$ cat src/rtl/interp_pkg.sv
// Shared state type, shift helper and parameter guard for the linear interpolator.
`ifndef INTERP_PKG_SV
`define INTERP_PKG_SV

`define INTERP_ASSERT_POW2(l) \
  if (((l) < 2) || (((l) & ((l) - 1)) != 0)) begin : g_bad_upsample_factor \
    $error("UPSAMPLE_FACTOR must be a power of two >= 2"); \
  end

package interp_pkg;

  typedef enum logic {
    IDLE = 1'b0,
    EMIT = 1'b1
  } state_e;

  // Falls back to 1 so a bad factor still elaborates far enough for the guard to report it.
  function automatic int shift_amt(input int factor);
    return (factor < 2) ? 1 : $clog2(factor);
  endfunction

endpackage

`endif

$ cat src/rtl/interp_ramp_gen.sv
// Ramp datapath: loads base/step from two samples, then walks acc by diff once per beat.
module interp_ramp_gen
  import interp_pkg::*;
#(
  parameter int UPSAMPLE_FACTOR = 16,
  parameter int DATA_WIDTH      = 32
) (
  input  logic                  clk,
  input  logic                  rst,
  input  logic                  load,
  input  logic                  step,
  input  logic [DATA_WIDTH-1:0] base,
  input  logic [DATA_WIDTH-1:0] target,
  output logic [DATA_WIDTH-1:0] data_out,
  output logic                  last
);

  localparam int LOG2_L = shift_amt(UPSAMPLE_FACTOR);
  localparam int ACC_W  = DATA_WIDTH + LOG2_L + 1;

  logic signed [DATA_WIDTH:0] diff_q, diff_d;
  logic signed [ACC_W-1:0]    acc_q, acc_d;
  logic [LOG2_L-1:0]          cnt_q, cnt_d;
  logic                       unused_acc_msb;

  always_comb begin
    diff_d = diff_q;
    acc_d  = acc_q;
    cnt_d  = cnt_q;
    if (load) begin
      diff_d = $signed({target[DATA_WIDTH-1], target}) - $signed({base[DATA_WIDTH-1], base});
      acc_d  = $signed({base[DATA_WIDTH-1], base, {LOG2_L{1'b0}}});
      cnt_d  = '0;
    end else if (step) begin
      acc_d = acc_q + $signed({{LOG2_L{diff_q[DATA_WIDTH]}}, diff_q});
      cnt_d = cnt_q + LOG2_L'(1);
    end
  end

  always_ff @(posedge clk) begin
    if (!rst) begin
      diff_q <= '0;
      acc_q  <= '0;
      cnt_q  <= '0;
    end else begin
      diff_q <= diff_d;
      acc_q  <= acc_d;
      cnt_q  <= cnt_d;
    end
  end

  // Arithmetic shift then truncate is just this slice; the ramp never leaves [prev, cur].
  assign data_out       = acc_q[LOG2_L +: DATA_WIDTH];
  assign last           = &cnt_q;
  assign unused_acc_msb = acc_q[ACC_W-1];

endmodule

$ cat src/rtl/linear_interpolator.sv
// Upsampling linear interpolator with valid/ready on both sides.
// Optional INTERP_ZOH_EN adds a zoh_mode input for zero-order-hold bursts.
//
//   state | meaning
//   IDLE  | waiting for a sample, in_ready high, no output
//   EMIT  | emitting UPSAMPLE_FACTOR beats from prev toward cur
module linear_interpolator
  import interp_pkg::*;
#(
  parameter int UPSAMPLE_FACTOR = 16,
  parameter int DATA_WIDTH      = 32
) (
  input  logic                  clk,
  input  logic                  rst,
  input  logic                  in_valid,
  output logic                  in_ready,
  input  logic [DATA_WIDTH-1:0] data_in,
  output logic                  out_valid,
  input  logic                  out_ready,
  output logic [DATA_WIDTH-1:0] data_out
`ifdef INTERP_ZOH_EN
  ,
  input  logic                  zoh_mode
`endif
);

  `INTERP_ASSERT_POW2(UPSAMPLE_FACTOR)

  state_e                state_q, state_d;
  logic [DATA_WIDTH-1:0] cur_q, cur_d;
  logic [DATA_WIDTH-1:0] prev_q, prev_d;
  logic [DATA_WIDTH-1:0] ramp_base;
  logic                  ramp_load;
  logic                  ramp_step;
  logic                  ramp_last;
  logic                  zoh_sel;

  always_comb begin
    state_d   = state_q;
    cur_d     = cur_q;
    prev_d    = prev_q;
    out_valid = 1'b0;
    in_ready  = 1'b0;
`ifdef INTERP_ZOH_EN
    zoh_sel   = zoh_mode;
`else
    zoh_sel   = 1'b0;
`endif

    case (state_q)
      IDLE: begin
        in_ready = 1'b1;
      end
      EMIT: begin
        out_valid = 1'b1;
        // Look-ahead ready on the final beat keeps back-to-back bursts gapless.
        in_ready  = ramp_last && out_ready;
        if (out_ready && ramp_last) begin
          prev_d  = cur_q;
          state_d = IDLE;
        end
      end
    endcase

    ramp_load = in_valid && in_ready;
    ramp_step = out_valid && out_ready && !ramp_last;
    if (ramp_load) begin
      cur_d   = data_in;
      state_d = EMIT;
    end

    // On a streaming reload cur is about to become prev, so it is the ramp start.
    ramp_base = (state_q == EMIT) ? cur_q : prev_q;
    if (zoh_sel) ramp_base = data_in;
  end

  always_ff @(posedge clk) begin
    if (!rst) begin
      state_q <= IDLE;
      cur_q   <= '0;
      prev_q  <= '0;
    end else begin
      state_q <= state_d;
      cur_q   <= cur_d;
      prev_q  <= prev_d;
    end
  end

  interp_ramp_gen #(
    .UPSAMPLE_FACTOR(UPSAMPLE_FACTOR),
    .DATA_WIDTH     (DATA_WIDTH)
  ) u_ramp (
    .clk     (clk),
    .rst     (rst),
    .load    (ramp_load),
    .step    (ramp_step),
    .base    (ramp_base),
    .target  (data_in),
    .data_out(data_out),
    .last    (ramp_last)
  );

endmodule
$ cat config.mk
export PLATFORM = asap7
export DESIGN_NAME = linear_interpolator
export DESIGN_NICKNAME = d
export VERILOG_FILES = /design/src/rtl/interp_pkg.sv /design/src/rtl/interp_ramp_gen.sv /design/src/rtl/linear_interpolator.sv
export SDC_FILE = /design/constraint.sdc
export NUM_CORES = 1
export LEC_CHECK = 0
export ABC_CLOCK_PERIOD_IN_PS = 350
export BUFFER_PORTS_ARGS = -buffer_cell BUFx2_ASAP7_75t_R
export CAP_MARGIN = 25
export CELL_PAD_IN_SITES_DETAIL_PLACEMENT = 1
export CELL_PAD_IN_SITES_GLOBAL_PLACEMENT = 2
export CORE_UTILIZATION = 37
export CORNER = BC
export CTS_CLUSTER_SIZE = 12
export DETAILED_ROUTE_END_ITERATION = 12
export GPL_ROUTABILITY_DRIVEN = 1
export GPL_TIMING_DRIVEN = 0
export PLACE_DENSITY_LB_ADDON = 0.1
export SLEW_MARGIN = 40
export SYNTH_ARGS = -nofsm -noshare
export SYNTH_HDL_FRONTEND = slang
export SYNTH_SLANG_ARGS = --single-unit
export TNS_END_PERCENT = 30
$ cat constraint.sdc
# times in ps, capacitances in fF
create_clock -name clk -period 350 [get_ports clk]
set_clock_uncertainty 10 [all_clocks]
set_input_delay 17.5 -clock clk [delete_from_list [all_inputs] [get_ports clk]]
set_output_delay 17.5 -clock clk [all_outputs]
set_load 10 [all_outputs]
$ cat asap7_excerpts/config.mk
# Some lines of asap7/config.mk
# The design's config.mk overrides what is set with ?=.
export DONT_USE_CELLS          = *x1p*_ASAP7* *xp*_ASAP7*
export DONT_USE_CELLS          += SDF* ICG*
export IO_PLACER_H             ?= M4
export IO_PLACER_V             ?= M5
export PLACE_DENSITY ?= 0.60
export MIN_ROUTING_LAYER       ?= M2
export MIN_CLK_ROUTING_LAYER   ?= M4
export MAX_ROUTING_LAYER       ?= M7
$ cat asap7_excerpts/tech.lef
# Some lines of asap7/lef/asap7_tech_1x_201209.lef
LAYER M1
  TYPE ROUTING ;
  DIRECTION VERTICAL ;
  PITCH 0.036 ;
  WIDTH 0.018 ;
END M1
LAYER M2
  TYPE ROUTING ;
  DIRECTION HORIZONTAL ;
  WIDTH 0.018 ;
  PITCH 0.045 0.036 ;
END M2
LAYER M3
  TYPE ROUTING ;
  DIRECTION VERTICAL ;
  PITCH 0.036 ;
  WIDTH 0.018 ;
END M3
LAYER M4
  TYPE ROUTING ;
  DIRECTION HORIZONTAL ;
  PITCH 0.048 ;
  WIDTH 0.024 ;
END M4
LAYER M5
  TYPE ROUTING ;
  DIRECTION VERTICAL ;
  PITCH 0.048 ;
  WIDTH 0.024 ;
END M5
LAYER M6
  TYPE ROUTING ;
  DIRECTION HORIZONTAL ;
  PITCH 0.064 ;
  WIDTH 0.032 ;
END M6
LAYER M7
  TYPE ROUTING ;
  DIRECTION VERTICAL ;
  PITCH 0.064 ;
  WIDTH 0.032 ;
  TYPE ROUTING ;
  DIRECTION VERTICAL ;
END M7
# Some lines of asap7/lef/asap7sc7p5t_28_R_1x_220121a.lef
SITE asap7sc7p5t
  CLASS CORE ;
  SIZE 0.054 BY 0.270 ;
END asap7sc7p5t
$ cat asap7_excerpts/setRC.tcl
# Some lines of asap7/setRC.tcl
# Resistance in kohm and capacitance in fF, per um of wire. Final timing uses extracted values instead.
set_layer_rc -layer M2 -resistance 4.62311E-02 -capacitance 1.84542E-01
set_layer_rc -layer M3 -resistance 3.63251E-02 -capacitance 1.53955E-01
set_layer_rc -layer M4 -resistance 2.03083E-02 -capacitance 1.89434E-01
set_layer_rc -layer M5 -resistance 1.93005E-02 -capacitance 1.71593E-01
set_layer_rc -layer M6 -resistance 1.18619E-02 -capacitance 1.76146E-01
set_layer_rc -layer M7 -resistance 1.25311E-02 -capacitance 1.47030E-01
set_wire_rc -signal -resistance 3.23151E-02 -capacitance 1.73323E-01
set_wire_rc -clock -resistance 5.13971E-02 -capacitance 1.44549E-01
$ cat asap7_excerpts/cells.lib
/* An excerpt, not the whole library; the values are those that the flow read. Cells: for some kinds
   of gate, the type with the most instances after synthesis of run 1. It also covers part of the
   worst setup path after layout of run 1. Delay tables are given for some arcs of that path, cut to
   the rows and columns near its slews and loads. Where several tables fit an arc's edges, the
   slowest sets its delay; tables that set no delay on this path are left out. The other tables are
   samples, cut to their first index points. Units and nominal conditions, the same in each file,
   are given once. Everything else is left out. */
/* asap7/lib/NLDM/asap7sc7p5t_AO_RVT_FF_nldm_211120.lib.gz */
library (asap7sc7p5t_AO_RVT_FF_nldm_211120) {
  delay_model : table_lookup;
  capacitive_load_unit (1,ff);
  leakage_power_unit : "1pW";
  time_unit : "1ps";
  voltage_unit : "1V";
  nom_temperature : 0;
  nom_voltage : 0.77;
  operating_conditions (PVT_0P77V_0C) {
    process : 1;
    temperature : 0;
    voltage : 0.77;
  }
  lu_table_template (delay_template_7x7_x1) {
    variable_1 : input_net_transition;
    variable_2 : total_output_net_capacitance;
  }
  cell (AO21x1_ASAP7_75t_R) {
    area : 0.08748;
    leakage_power () {
      value : 82.0151;
    }
    pin (Y) {
      direction : output;
      function : "(A1 * A2) + (B)";
      max_capacitance : 46.08;
      timing () {
        related_pin : "A2";
        timing_sense : positive_unate;
        timing_type : combinational;
        cell_fall (delay_template_7x7_x1) {
          index_1 ("5, 10, 20");
          index_2 ("0.72, 1.44");
          values ( \
            "13.5205, 15.6911", \
            "14.8948, 17.0571", \
            "17.4909, 19.6835" \
          );
        }
      }
    }
    pin (A1) {
      direction : input;
      capacitance : 0.620008;
    }
    pin (A2) {
      direction : input;
      capacitance : 0.634173;
    }
    pin (B) {
      direction : input;
      capacitance : 0.634463;
    }
  }
}
/* asap7/lib/NLDM/asap7sc7p5t_INVBUF_RVT_FF_nldm_220122.lib.gz */
library (asap7sc7p5t_INVBUF_RVT_FF_nldm_211120) {
  cell (BUFx2_ASAP7_75t_R) {
    area : 0.0729;
    leakage_power () {
      value : 86.9786;
    }
    pin (Y) {
      direction : output;
      function : "A";
      max_capacitance : 92.16;
    }
    pin (A) {
      direction : input;
      capacitance : 0.577042;
    }
  }
}
/* asap7/lib/NLDM/asap7sc7p5t_OA_RVT_FF_nldm_211120.lib.gz */
library (asap7sc7p5t_OA_RVT_FF_nldm_211120) {
  lu_table_template (delay_template_7x7_x1) {
    variable_1 : input_net_transition;
    variable_2 : total_output_net_capacitance;
  }
  cell (OA211x2_ASAP7_75t_R) {
    area : 0.11664;
    leakage_power () {
      value : 109.87;
    }
    pin (Y) {
      direction : output;
      function : "(A1 * B * C) + (A2 * B * C)";
      max_capacitance : 92.16;
      timing () {
        related_pin : "B";
        timing_sense : positive_unate;
        timing_type : combinational;
        when : "(A1 * A2 * C)";
        cell_fall (delay_template_7x7_x1) {
          index_1 ("10, 20");
          index_2 ("1.44, 2.88, 5.76");
          values ( \
            "27.1545, 30.0301, 34.6137", \
            "30.2822, 33.1619, 37.7473" \
          );
        }
      }
    }
    pin (A1) {
      direction : input;
      capacitance : 0.541166;
    }
    pin (A2) {
      direction : input;
      capacitance : 0.570419;
    }
    pin (B) {
      direction : input;
      capacitance : 0.437017;
    }
    pin (C) {
      direction : input;
      capacitance : 0.447261;
    }
  }
}
/* asap7/lib/NLDM/asap7sc7p5t_SIMPLE_RVT_FF_nldm_211120.lib.gz */
library (asap7sc7p5t_SIMPLE_RVT_FF_nldm_250407) {
  lu_table_template (delay_template_7x7) {
    variable_1 : input_net_transition;
    variable_2 : total_output_net_capacitance;
  }
  cell (AND2x2_ASAP7_75t_R) {
    area : 0.08748;
    cell_leakage_power : 91.3895;
    leakage_power () {
      value : 91.3895;
    }
    pin (Y) {
      direction : output;
      function : "(A * B)";
      max_capacitance : 92.16;
      timing () {
        related_pin : "A";
        timing_sense : positive_unate;
        timing_type : combinational;
        cell_fall (delay_template_7x7) {
          index_1 ("10, 20, 40");
          index_2 ("1.44, 2.88, 5.76");
          values ( \
            "16.4898, 18.7461, 22.5859", \
            "19.8157, 22.0731, 25.917", \
            "25.0816, 27.4386, 31.3662" \
          );
        }
      }
    }
    pin (A) {
      direction : input;
      capacitance : 0.565527;
    }
    pin (B) {
      direction : input;
      capacitance : 0.577011;
    }
  }
  cell (FAx1_ASAP7_75t_R) {
    area : 0.20412;
    pin (CON) {
      direction : output;
      function : "(!A * !B) + (!A * !CI) + (!B * !CI)";
      max_capacitance : 46.08;
    }
    pin (SN) {
      direction : output;
      function : "(A * B * !CI) + (A * !B * CI) + (!A * B * CI) + (!A * !B * !CI)";
      max_capacitance : 46.08;
      timing () {
        related_pin : "CI";
        timing_sense : positive_unate;
        timing_type : combinational;
        when : "(A * !B)";
        cell_rise (delay_template_7x7) {
          index_1 ("5, 10, 20, 40");
          index_2 ("0.72, 1.44");
          values ( \
            "25.2989, 34.1257", \
            "26.6817, 35.5693", \
            "29.3073, 38.3929", \
            "33.3729, 43.3917" \
          );
        }
      }
    }
    pin (A) {
      direction : input;
      capacitance : 2.04328;
    }
    pin (B) {
      direction : input;
      capacitance : 2.24198;
    }
    pin (CI) {
      direction : input;
      capacitance : 1.65129;
    }
  }
}
/* asap7/lib/NLDM/asap7sc7p5t_SEQ_RVT_FF_nldm_220123.lib */
library (asap7sc7p5t_SEQ_RVT_FF_nldm_220123) {
  lu_table_template (delay_template_7x7) {
    variable_1 : input_net_transition;
    variable_2 : total_output_net_capacitance;
  }
  power_lut_template (passive_power_template_7x1) {
    variable_1 : input_transition_time;
  }
  cell (DFFHQNx1_ASAP7_75t_R) {
    area : 0.2916;
    leakage_power () {
      value : 150.698;
    }
    pin (QN) {
      direction : output;
      function : "IQN";
      max_capacitance : 46.08;
      timing () {
        related_pin : "CLK";
        timing_sense : non_unate;
        timing_type : rising_edge;
        cell_fall (delay_template_7x7) {
          index_1 ("10, 20");
          index_2 ("1.44, 2.88");
          values ( \
            "37.3171, 43.095", \
            "40.0331, 45.8049" \
          );
        }
      }
    }
    pin (CLK) {
      direction : input;
      capacitance : 0.52201;
      internal_power () {
        when : "(!D * !QN)";
        fall_power (passive_power_template_7x1) {
          index_1 ("5, 10");
          values ( \
            "0.729938, 0.724046" \
          );
        }
      }
    }
    pin (D) {
      direction : input;
      capacitance : 0.62135;
    }
    ff (IQN,IQNN) {
      clocked_on : "CLK";
      next_state : "!D";
    }
  }
}
**After elaboration in Yosys (flattened, before gate mapping)**

Index checks and enable logic that the tools add are counted.
W data, S select, Z words.

- Muxes and demuxes: 8
- Eq/ne operators: 0
- Bitwise logic cells: 2
- Reduce and logical (&&, ||, !) cells: 9
- Shift-type cells: 0
- Multipliers: 0
- Magnitude comparators: 0
- Divide/modulo/power cells: 0
- Add/sub/neg operators: 3

Operators with widths:

| cell | count |
|---|---|
| $mux W37 | 2 |
| $add A37 B33 Y37 | 1 |
| $sub A32 B32 Y33 | 1 |
| $mux W32 | 1 |
| $add A4 B1 Y4 const B | 1 |
| $logic_and A1 B1 Y1 | 4 |
| $mux W1 | 4 |
| $reduce_and A4 Y1 | 1 |
| $not A1 Y1 | 2 |
| $pmux W1 S2 | 1 |
| $reduce_and A2 Y1 | 1 |
| $reduce_bool A2 Y1 | 1 |
| $reduce_or A2 Y1 | 1 |
| $logic_not A1 Y1 | 1 |

- Latch bits: 0
- Register bits: 139
- Bits of input ports: 36
- Bits in writable memories: 0
- Output and inout bits: 34
- Memory bits (read-only): 0
- Word-level logic and storage cells: 29
- Memories: 0

**Logic depth before layout (Yosys ltp)**

Gate-level depths: netlist of run 1.

- Depth in word-level cells: 5
- Gate-level depth with buffers: 16
- Depth with buffers taken out: 14

**Hierarchy**

Synthesis of run 1 repeated with hierarchy kept, for this count alone.

- Cells, all modules: 1,330
- Area, all modules: 165.016 um2

Modules (own cells, without submodules):

| module | times used | sequential area each (um2) | cells an instance | area an instance (um2) |
|---|---|---|---|---|
| interp_ramp_gen | 1 | 21.287 | 992 | 118.973 |
| linear_interpolator | 1 | 18.954 | 338 | 46.044 |

**Worst setup path before layout of run 1**

Ideal clock, no wire load.

- Path kind: register to register
- Start: register state_q
- End: register u_ramp.diff_q[31]
- Required time: 324.8 ps
- Arrival: 338.7 ps
- Setup time: 15.2 ps
- Period minus slack after synthesis: 363.9 ps
- Buffers on the path: 2
- Cell stages (with the launch flop): 16
- Slack: -13.9 ps
- Cell sequence: DFFHQNx1 BUFx6f BUFx12f AND2x4 AO21x1 OA211x2 OR3x1 AO32x1 AO21x2 AO21x2 AO21x1 AO21x1 AO221x1 OAI21x1 FAx1 OA211x2

- Word-level cells in the longest chain between the ends: 3
- Elaborated cells on any way between the ends: 5
- Those cells by class: add/sub (1); mux (2); bitwise (1); reduce/logical (1)

Ends and longest elaborated chain:

| element | RTL line | text |
|---|---|---|
| start: declaration | linear_interpolator.sv:29 | `state_e state_q, state_d;` |
| start signal: assignment | linear_interpolator.sv:83 | `state_q <= state_d;` |
| branches (longest 3 deep; another with $sub A32 B32 Y33) | - |  |
| end signal: assignment | interp_ramp_gen.sv:46 | `diff_q <= diff_d;` |
| end: declaration | interp_ramp_gen.sv:21 | `logic signed [DATA_WIDTH:0] diff_q, diff_d;` |

Several ways; the timed one is not identified.
A chain may end at the register's enable or synchronous reset.

**Final worst setup path of run 1**

Same ends and word-level chain as after synthesis.

**Cells and area after synthesis of run 1, for the excerpt's cell types**

Cells by type:

| cell type | count | area of all instances (um2) |
|---|---|---|
| DFFHQNx1 | 138 | 40.241 |
| AO21x1 | 129 | 11.285 |
| AND2x2 | 111 | 9.710 |
| BUFx2 | 110 | 8.019 |
| OA211x2 | 108 | 12.597 |
| FAx1 | 3 | 0.612 |
| other types (36) | 657 | 70.786 |
| total | 1,256 | 153.250 |

**Cell delays on the worst setup path of the routed design of run 1**

Extracted parasitics: loads include the wires, and delays are computed at the effective capacitance, not at the whole load.

- Path kind: register to register
- Launch clock arrival: 62.7 ps

Arcs:

| cell type | pins | edge in and out | input wire delay (ps) | input transition (ps) | fanout | output load (fF) | cell delay (ps) |
|---|---|---|---|---|---|---|---|
| DFFHQNx1 | CLK -> QN | rise -> fall | 0.0 | 12.5 | 2 | 2.47 | 42.0 |
| BUFx6f | A -> Y | fall -> fall | 0.2 | 23.1 | 5 | 9.62 | 19.5 |
| BUFx12f | A -> Y | fall -> fall | 1.9 | 14.6 | 2 | 1.89 | 14.1 |
| BUFx3 | A -> Y | fall -> fall | 0.1 | 4.7 | 9 | 7.43 | 16.6 |
| AND2x2 | A -> Y | fall -> fall | 2.1 | 18.3 | 1 | 0.70 | 18.1 |
| AO21x2 | B -> Y | fall -> fall | 0.0 | 5.6 | 5 | 4.68 | 22.9 |
| OA211x2 | B -> Y | fall -> fall | 0.6 | 17.3 | 1 | 0.72 | 28.0 |
| AO21x1 | B -> Y | fall -> fall | 0.1 | 9.3 | 2 | 1.55 | 18.4 |
| AO21x1 | A2 -> Y | fall -> fall | 0.2 | 11.6 | 1 | 0.86 | 15.7 |
| AO21x1 | A2 -> Y | fall -> fall | 0.1 | 7.8 | 1 | 0.87 | 14.7 |
| AO21x1 | A2 -> Y | fall -> fall | 0.1 | 7.8 | 1 | 0.73 | 14.3 |
| AO21x2 | B -> Y | fall -> fall | 0.1 | 7.1 | 2 | 2.16 | 19.8 |
| AO21x2 | A1 -> Y | fall -> fall | 0.4 | 10.2 | 2 | 1.94 | 19.7 |
| AO221x1 | B2 -> Y | fall -> fall | 0.2 | 9.5 | 1 | 1.43 | 23.2 |
| OAI21x1 | B -> Y | fall -> rise | 0.1 | 12.5 | 1 | 1.72 | 8.1 |
| FAx1 | CI -> SN | rise -> rise | 0.1 | 18.5 | 1 | 0.70 | 28.6 |
| OA211x2 | A1 -> Y | rise -> rise | 0.1 | 25.7 | 1 | 0.65 | 23.2 |

- Arrival: 415.8 ps
- Required time: 395.2 ps
- Slack: -20.6 ps

==> out/metrics.csv, run 1 <==
stage,metric,value,unit
run_status,status,"finished, violations left",
run_status,violations,negative setup slack,
grt,top_usage_layer,M2,
grt,m2_usage,26.8,%
critical_path,cp_max_fo,9,
detailed_routing,drt-initial-drc-count,222,
grt,grt_overflow_total,0,
placed_design,portBuffers,69,
layout,num-nets-final,1519,
synthesis,syn_inst,1256,
placed_design,dpl_cell_area,163,µm²
critical_path,start_kind,flop,
synthesis,netlist_area,153,µm²
sta,slew-limit-headroom,67.6,%
placed_design,dp_hpwl,3.28,mm
hold_path,hold_path_class,in2reg,
floorplan,boundaryPins,70,
grt,grt_max_degree,17,
pwr,p_leak,0.126,µW
detailed_routing,vias,12100,
pwr,ir_drop,0.00342,V
detailed_routing,drc,0,
pwr,power,2050,µW
floorplan,die_h,22.4,µm
sta,min_period,371,ps
floorplan,rows,75,
sta,fin_ws,-20.6,ps
sta,post-route-period-util,106,%
clock_network,cts_tree,done,
synthesis,synthesis.nets,1295,
sta,setup_viol,6,
floorplan,start_util,37.3,%
job,cap_violations,0,
sta,tightest_slew,104,ps
clock_network,numCtsBuffers,17,
synthesis,ys_ff_latch,138,
clock_network,cts_root_buf,BUFx4,
layout,final_cell_mix,"BUFx2 (298), DFFHQNx1 (137), AO21x1 (112)",
critical_path,reg2reg_slack,-21,ps
layout,area_growth_syn_to_layout,16.4,%
detailed_routing,ant_nets,0,
detailed_routing,first_pass_iters,4,
floorplan,core_area,411,µm²
clock_network,clock_path_buffers,2,
grt,track_usage,10.4,%
synthesis,yosys.area.top_type_share,26.3,%
critical_path,required,395,ps
sta,finalHoldViolCount,0,
synthesis,yosys.area.top_type,DFFHQNx1,
detailed_routing,wl_per_cell,2.60,µm
sta,fmax,2700,MHz
placed_design,place.gp.congestion,0.562,
sta,rsz0062_at_grt,yes,
synthesis,ys_warn_count,1,
layout,diodes,0,
critical_path,end_kind,flop,
layout,design_area,178,µm²
floorplan,die_area,500,µm²
synthesis,syn_avg_cell_area,0.122,µm²
sta,drv_slew,0,
layout,layout_commonest_cell,BUFx2,
pwr,power_density,11500,nW/µm²
clock_network,htree_levels,4,
grt,grt_util_m3,20.0,%
synthesis,yosys-top-cells-area,"DFFHQNx1 (26%), XOR2x2 (8.4%), OA211x2 (8.2%), AO21x1 (7.4%), AND2x2 (6.3%)",
grt,grt_pass1_vias,11400,
clock_network,clk_pin_slew,13,ps
clock_network,cts.sinks,138,
floorplan,die_w,22.4,µm
detailed_routing,avgViaCountPerCell,7.34,
detailed_routing,postRouteWirelength,4.27,mm
critical_path,path_class,reg2reg,
clock_network,clk_latency,67,ps
synthesis,ys_seq_area_share,26.3,%
sta,holdWs,2.21,ps
grt,grt_pass1_wl,6.43,mm
layout,utilization,43.4,%
layout,drive_above_1_share,59.9,%
critical_path,critPathArrivalTime,416,ps
synthesis,synth_cell_types,42,
grt,grt_util_m4,1.86,%
==> worst paths after layout <==
check             depth (start not counted)            start                 to
setup / recovery                         16          state_q  u_ramp.diff_q[31]
hold / removal                            5      data_in[10]          cur_q[10]
setup reg to reg                         16          state_q  u_ramp.diff_q[31]
hold reg to reg                           1  u_ramp.cnt_q[3]    u_ramp.cnt_q[3]
==> registers in the layout, indices dropped and copies added, names as in the netlist <==
register	flops
u_ramp.acc_q	36
u_ramp.cnt_q	4
state_q	1
u_ramp.diff_q	33
cur_q	32
prev_q	32
==> per-stage QoR <==
stage	cells	TNS (ps)	worst slack, ps
final	1642	-50.8	-20.6
after global routing	1642	-127	-28.3
after CTS	1629	-73.5	-21.4
after detailed placement	1475	-221	-37.4
after global placement	1475	-222	-37.7
after floorplan	1256	-17.6	-11.0
==> cells by family (layout without fill, tap and decap cells) <==
family	count (synthesis)	count (layout)	share of synthesized area, %
and+or+nand+nor	323	323	18.8
adders and majority gates	60	60	5.28
buffers and inverters	215	451	8.59
xor gates and xnor gates	126	126	13.3
AOI/OAI and AO/OA	394	394	27.8
DFF	138	138	26.3
==> power breakdown <==
group / internal (µW) / switching, µW / leakage (µW)
combinational: 387 / 347 / 0.0984
sequential: 649 / 40.8 / 0.0225
clock: 382 / 248 / 0.00470
==> worst max-delay path: stages (launching register included) <==
cell	delay [ps]
DFFHQNx1	42
BUFx6f	20
BUFx12f	14
BUFx3	17
AND2x2	18
AO21x2	23
OA211x2	28
AO21x1	18
AO21x1	16
AO21x1	15
AO21x1	14
AO21x2	20
AO21x2	20
AO221x1	23
OAI21x1	8
FAx1	29
OA211x2	23
==> what timing repair did <==
| item | CTS | global route |
|---|---|---|
| gates cloned | 1 | 0 |
| hold endpoints to repair | 56 | 6 |
| pin swaps | 10 | 18 |
| gates resized for setup | 7 | 16 |
| endpoints found under the setup margin | 13 | 14 |
| hold buffers | 112 | 4 |
| setup buffers | 10 | 9 |
==> layer usage <==
layer  wire length [µm]  share of wire [%]
M7                    0                  0
M4                  210                4.9
M5                   64                1.5
M3                 1970                 46
M6                    0                  0
M2                 2020                 47
==> cell type report <==
| type | instances | area, µm² |
|---|---|---|
| multi-input combinational | 903 | 100 |
| clock buffer | 27 | 4.83 |
| inverter | 100 | 4.45 |
| buffer | 115 | 8.78 |
| tap | 150 | 4.37 |
| clock inverter | 4 | 0.321 |
| sequential | 138 | 40.3 |
| timing repair buffer | 205 | 15.3 |
| fill | 2732 | 233 |
==> Yosys cell counts (all sizes together) <==
library cell and number:
DFFHQN 138, AO21 133, BUF 115, AND2 112, OA211 108, INV 100
XOR2 81, NAND2 76, OA21 64, MAJ 57, OR2 47, XNOR2 45
OAI21 30, NOR2 28, OR3 24, AND3 16, AO32 11, OAI22 11
AND4 10, AO221 9, AO22 9, AOI21 8, OA22 4, OR4 4
AND5 3, FA 3, NAND3 2, OA222 2, AO211 1, AO31 1
AOI211 1, OA221 1, OA31 1, OR5 1
(Power assumes the default switching activity.)
==> run 2: changes to the inputs <==
Settings changed: CORE_ASPECT_RATIO set to 0.6.
==> run 2 against run 1 <==
The run still ends with negative setup slack unresolved. Routed wire length up 5.3%. Worst setup slack better by 3.1 ps. Flip-flop and latch count unchanged. First-iteration DRC count up 5.4%. Core utilization up 0.68 points. Die area up 0.54%. Cell count down 1.3%. Register-to-register slack better by 3 ps. Combinational power about the same.
==> out/metrics.csv, run 2 (synthesis gave the netlist of run 1 again) <==
stage,metric,value,unit
sta,tightest_slew,102,ps
layout,seq_area,40.3,µm²
pwr,power,2350,µW
job,cap_violations,0,
critical_path,cp_slowest_cell,DFFHQNx1,
detailed_routing,route.m3.wl,1.79,mm
critical_path,required,392,ps
grt,grt_pass1_vias,10900,
layout,area_growth_syn_to_layout,18.2,%
critical_path,endpoint,u_ramp.diff_q[31],
layout,final_cell_mix,"BUFx2 (277), DFFHQNx1 (137), AO21x1 (112)",
floorplan,die_area,502,µm²
floorplan,core_area,411,µm²
clock_network,htree_levels,4,
sta,min_period,368,ps
floorplan,rows,58,
detailed_routing,wl_per_cell,2.77,µm
critical_path,start_kind,flop,
critical_path,r2r-end,u_ramp.diff_q[31],
placed_design,portBuffers,69,
critical_path,reg2reg_slack,-18,ps
critical_path,crit_buf_inv,2,
clock_network,cts_root_buf,BUFx8,
floorplan,die_w,28.3,µm
clock_network,clk_latency,63,ps
sta,slew-limit-headroom,68.3,%
detailed_routing,first_pass_iters,4,
detailed_routing,ant_nets,0,
placed_design,place.gp.congestion,0.574,
detailed_routing,postRouteWirelength,4.49,mm
critical_path,critical-path-top-delay-family,compound AO/OA/AOI/OAI gates,
critical_path,critPathArrivalTime,410,ps
pwr,power_density,13000,nW/µm²
layout,top_register,u_ramp.acc_q,
critical_path,cp_max_fo,8,
grt,grt_pass1_wl,6.47,mm
grt,track_usage,10.6,%
sta,setup_viol,5,
critical_path,cp.depth,15,
grt,grt_overflow_total,0,
critical_path,r2r_cells,15,
run_status,violations,negative setup slack,
sta,rsz0062_at_grt,yes,
pwr,p_leak,0.128,µW
critical_path,cp_cell_sequence,BUFx6f > BUFx12f > AND2x4 > AO21x2 > OA211x2 > OR3x1 > AO32x1 > AO21x2 > AO21x2 > AO21x2 > AO21x2 > AO221x1 > OAI21x1 > FAx1 > OA211x2,
placed_design,dp_hpwl,3.44,mm
sta,drv_slew,0,
detailed_routing,avgViaCountPerCell,7.57,
clock_network,clk_pin_slew,12,ps
clock_network,clock_path_buffers,2,
sta,finalHoldViolCount,0,
hold_path,hold_path_class,in2reg,
layout,layout_commonest_cell,BUFx2,
layout,diodes,0,
floorplan,start_util,37.3,%
detailed_routing,drc,0,
clock_network,cts.sinks,138,
critical_path,max_stage_delay,37,ps
sta,fin_ws,-17.5,ps
critical_path,end_kind,flop,
critical_path,path_class,reg2reg,
floorplan,die_h,17.8,µm
grt,grt_max_degree,17,
detailed_routing,m2_length,2.34,mm
sta,tns,-36.8,ps
run_status,status,"finished, violations left",
critical_path,startpoint,state_q,
layout,drive_above_1_share,59.4,%
clock_network,numCtsBuffers,17,
layout,top_regs,"u_ramp.acc_q: 36 flops, u_ramp.diff_q: 33 flops",
critical_path,crit_path_frequent_cell,AO21x2,
sta,fmax,2720,MHz
layout,multiInputGateArea,100,µm²
critical_path,reg2reg_from,state_q,
detailed_routing,vias,12300,
detailed_routing,drt-initial-drc-count,234,
pwr,ir_drop,0.00627,V
clock_network,cts_tree,done,
layout,largest_reg_flops,36,
floorplan,boundaryPins,70,
layout,num-nets-final,1500,
layout,fillerInstances,2697,
sta,post-route-period-util,105,%
detailed_routing,wl_m4,309,µm
[run 2: cell count changes in the layout (fill, tap and decap cells not counted), moves of 2 or more]
cell	previous run	this run
CKINVDCx6p67	0	5
INVx6	0	4
BUFx2	298	277
BUFx16f	0	16
INVx3	3	1
BUFx10	16	0
BUFx3	22	18
BUFx24	0	2
BUFx12	4	0
[run 2: worst register-to-register path, delay by kind of cell (launching register included)]
family	cells	stage delay [ps]
buffers and inverters	2	40
DFF	1	37
and+or+nand+nor	2	35
adders and majority gates	1	32
AOI/OAI and AO/OA	10	206
[run 2: metal layers]
| metal | global-route usage, % | vias up | share of wire [%] |
|---|---|---|---|
| M7 | 0 | - | 0 |
| M6 | 0 | 0 | 0 |
| M5 | 1.19 | 0 | 1.1 |
| M4 | 2.56 | 63 | 6.9 |
| M3 | 17.4 | 512 | 40 |
| M2 | 31.2 | 7010 | 52 |
| M1 | - | 4674 | - |
[run 2: repair_timing]
action,in CTS,in global routing
hold buffers,99,0
setup endpoints to repair,14,13
hold endpoints to repair,51,0
gates resized for setup,9,15
setup buffers,9,9
pin swaps,10,20
[run 2: metrics by stage]
step | cells | worst slack [ps] | util [%] | area, µm² | hold slack [ps]
finish | 1620 | -17.5 | 44.1 | 181 | 3.68
global route | 1620 | -24.6 | 44.1 | 181 | 1.48
CTS | 1611 | -21.4 | 43.8 | 180 | 0.423
detailed placement | 1471 | -41.7 | 39.6 | 163 | 26.5
global placement | 1471 | -39.7 | 39.6 | 163 | 25.9
floorplan | 1256 | -11.0 | - | 153 | 18.6
[run 2: area by class of cell]
type,instances,area share (%)
multi-input combinational,903,55.3
buffer,115,4.85
inverter,100,2.46
sequential,138,22.2
timing repair buffer,186,7.70
tap,146,2.35
clock buffer,19,3.41
clock inverter,13,1.71
[run 2: power breakdown]
group | leakage, µW | internal (µW) | switching (µW)
clock network | 0.00770 | 551 | 370
registers | 0.0225 | 649 | 43.4
logic | 0.0976 | 383 | 349
[run 2: how the worst min path moves through the flow]
stage | end | startpoint | depth (start not counted) | slack (ps)
after detailed placement | u_ramp.cnt_q[3] | u_ramp.cnt_q[3] | 1 | 26
after CTS | cur_q[27] | data_in[27] | 5 | 0.4
final | u_ramp.diff_q[23] | data_in[23] | 5 | 4
after floorplan | cur_q[0] | data_in[0] | 1 | 19
after global placement | u_ramp.cnt_q[3] | u_ramp.cnt_q[3] | 1 | 26
after global routing | u_ramp.diff_q[23] | data_in[23] | 5 | 1
==> run 3: changes to the inputs <==
Settings changed: ABC_AREA set to 1, CORE_UTILIZATION 37 to 36.
==> run 3 against run 2 <==
Clock-buffer cell count grew 3. Critical path type unchanged. Power shrank 4.9%. Largest power group unchanged. The run now ends clean. Die area grew 14%.
==> out/metrics.csv, run 3 <==
stage,metric,value,unit
synthesis,yosys-top-cells-count,"INVx1 (232), AOI21x1 (178), NAND2x1 (153), DFFHQNx1 (138), NOR2x1 (134)",
detailed_routing,first_pass_iters,3,
detailed_routing,vias,14000,
critical_path,path_class,reg2reg,
floorplan,start_util,36.5,%
sta,setup_viol,0,
critical_path,start_kind,flop,
grt,grt_pass1_vias,12700,
layout,stdcell_count,1955,
floorplan,die_h,18.9,µm
clock_network,clock_path_buffers,2,
layout,drive_above_1_share,37.4,%
critical_path,max_stage_delay,40,ps
detailed_routing,postRouteWirelength,5.21,mm
pwr,ir_drop,0.00623,V
sta,drv_slew,0,
layout,largest_reg_flops,36,
grt,grt_overflow_total,0,
critical_path,critical-path-top-delay-family,compound AO/OA/AOI/OAI gates,
synthesis,synth_most_common_cell,INVx1,
synthesis,ys_seq_area_share,23.4,%
synthesis,ys_ff_latch,138,
synthesis,synth_fa_ha_area_share,1.50,%
synthesis,synth-xor-area-share,6.56,%
critical_path,critPathArrivalTime,381,ps
layout,utilization,43.1,%
pwr,power,2230,µW
hold_path,holdPathStages,6,
synthesis,ys.flop_type,DFFHQNx1,
placed_design,portBuffers,69,
pwr,power_density,11000,nW/µm²
synthesis,syn_avg_cell_area,0.112,µm²
sta,finalHoldViolCount,0,
detailed_routing,drt-initial-drc-count,148,
floorplan,boundaryPins,70,
layout,diodes,0,
synthesis,ys_warn_count,1,
synthesis,yosys.area.top_type_share,23.4,%
layout,final_cell_mix,"BUFx2 (272), INVx1 (231), AOI21x1 (178)",
clock_network,cts_tree,done,
synthesis,yosys-top-cells-area,"DFFHQNx1 (23%), AOI21x1 (12%), NAND2x1 (7.8%), OAI21x1 (7.7%), OA21x2 (7.0%)",
synthesis,synth_comb_area_leader,compound AO/OA/AOI/OAI gates,
grt,track_usage,11.0,%
floorplan,core_area,471,µm²
layout,multiInputGateArea,115,µm²
run_status,status,"finished, final reports clean",
synthesis,netlist_area,172,µm²
layout,seq_area,40.2,µm²
hold_path,hold_path_class,in2reg,
synthesis,synth_cell_types,37,
layout,design_area,203,µm²
clock_network,cts_root_buf,BUFx8,
placed_design,dp_cells,1765,
critical_path,cp_max_fo,8,
critical_path,crit_buf_inv,5,
floorplan,rows,62,
clock_network,clk_pin_slew,12,ps
sta,fmax,2930,MHz
sta,min_period,342,ps
placed_design,dpl_cell_area,182,µm²
synthesis,synthesis.nets,1579,
sta,slew-limit-headroom,68.6,%
floorplan,die_w,30.2,µm
pwr,p_leak,0.132,µW
job,cap_violations,0,
synthesis,synth-simple-area-share,22.2,%
detailed_routing,wl_per_cell,2.67,µm
detailed_routing,avgViaCountPerCell,7.16,
synthesis,yosys.area.top_type,DFFHQNx1,
sta,rsz0062_at_grt,yes,
sta,post-route-period-util,97.6,%
placed_design,place_ws,-4.35,ps
sta,fin_ws,8.37,ps
grt,grt_max_degree,17,
sta,tightest_slew,100,ps
detailed_routing,drc,0,
critical_path,crit_path_frequent_cell,OAI21x1,
clock_network,htree_levels,4,
critical_path,cp_slowest_cell,DFFHQNx1,
layout,top_regs,"u_ramp.acc_q: 36 flops, u_ramp.diff_q: 33 flops",
detailed_routing,ant_nets,0,
layout,area_growth_syn_to_layout,18.0,%
layout,fillerInstances,3280,
placed_design,dp_hpwl,4.26,mm
critical_path,cp.depth,16,
critical_path,cp_cell_sequence,BUFx6f > INVx8 > BUFx4 > BUFx3 > NAND2x1 > OAI21x1 > NOR2x1 > NOR2x2 > NAND2x2 > OAI21x1 > AOI21x1 > OAI21x1 > INVx1 > OA21x2 > FAx1 > OA211x2,
layout,num-nets-final,1825,
critical_path,r2r_cells,16,
critical_path,required,389,ps
floorplan,die_area,572,µm²
critical_path,reg2reg_slack,8,ps
grt,grt_pass1_wl,7.52,mm
synthesis,synth-compound-area-share,36.1,%
synthesis,syn_inst,1540,
placed_design,place.gp.congestion,0.595,
critical_path,end_kind,flop,
layout,top_register,u_ramp.acc_q,
clock_network,clk_latency,63,ps
clock_network,cts.sinks,138,
synthesis,async_flop_share,0,%
layout,layout_commonest_cell,BUFx2,
clock_network,numCtsBuffers,17,
[run 3: cell count changes after synthesis, sizes merged, moves of 18 or more]
cell   delta
OR2      -36
BUF      -30
NAND2    +82
XOR2     -35
AOI21   +170
MAJ      -42
OAI21    +83
OA21     +54
AND2     -30
OA211   -104
NOR2    +116
INV     +137
OR3      -18
XNOR2    -21
[run 3: repair_timing]
item,CTS,global route
pin swaps,1,19
hold endpoints to repair,50,0
setup buffers,1,31
hold buffers,125,0
endpoints found under the setup margin,3,10
gates cloned,0,1
gates resized for setup,0,10
[run 3: kinds of logic (layout without fill, tap and decap cells)]
logic type	after synthesis	in the layout
xor gates and xnor gates	70	70
DFF	138	138
and+or+nand+nor	423	423
buffers and inverters	322	581
AOI/OAI and AO/OA	569	569
adders and majority gates	18	18
[run 3: per-layer routing]
metal  up-vias  routed length (µm)  GRT usage [%]
M1        5457                   -              -
M2        7953                2690           30.8
M3         506                2150           18.7
M4          77                 304           2.30
M5           0                  73           1.77
M6           0                   0              0
M7           -                   0              0
[run 3: power by group]
part	switching (µW)	internal [µW]
combinational	384	268
sequential	37.6	642
clock	331	569
total	753	1480
[run 3: area by class of cell]
class | instances | share of cell area, %
tap | 156 | 2.24
clock inverter | 10 | 1.04
sequential | 138 | 19.8
multi-input combinational | 1080 | 56.5
buffer | 85 | 3.48
timing repair buffer | 227 | 8.43
inverter | 237 | 5.20
clock buffer | 22 | 3.28
[run 3: final timing paths]
path / start / end
setup reg to reg: state_q / u_ramp.diff_q[31]
setup / recovery: state_q / u_ramp.diff_q[31]
hold reg to reg: cur_q[16] / prev_q[16]
hold / removal: data_in[8] / cur_q[8]
[run 3: through the flow]
step / setup TNS (ps) / hold slack [ps]
after CTS: -1.40 / 0.0868
after floorplan: 0 / 13.1
after global routing: -12.2 / 1.19
final: 0 / 1.95
after global placement: -3.37 / 25.5
after detailed placement: -4.35 / 25.7
[run 3: worst reg2reg max path, delay by kind of cell (launching register included)]
family	cells	stage delay (ps)
DFF	1	40
buffers and inverters	5	89
and+or+nand+nor	4	66
AOI/OAI and AO/OA	6	102
adders and majority gates	1	26
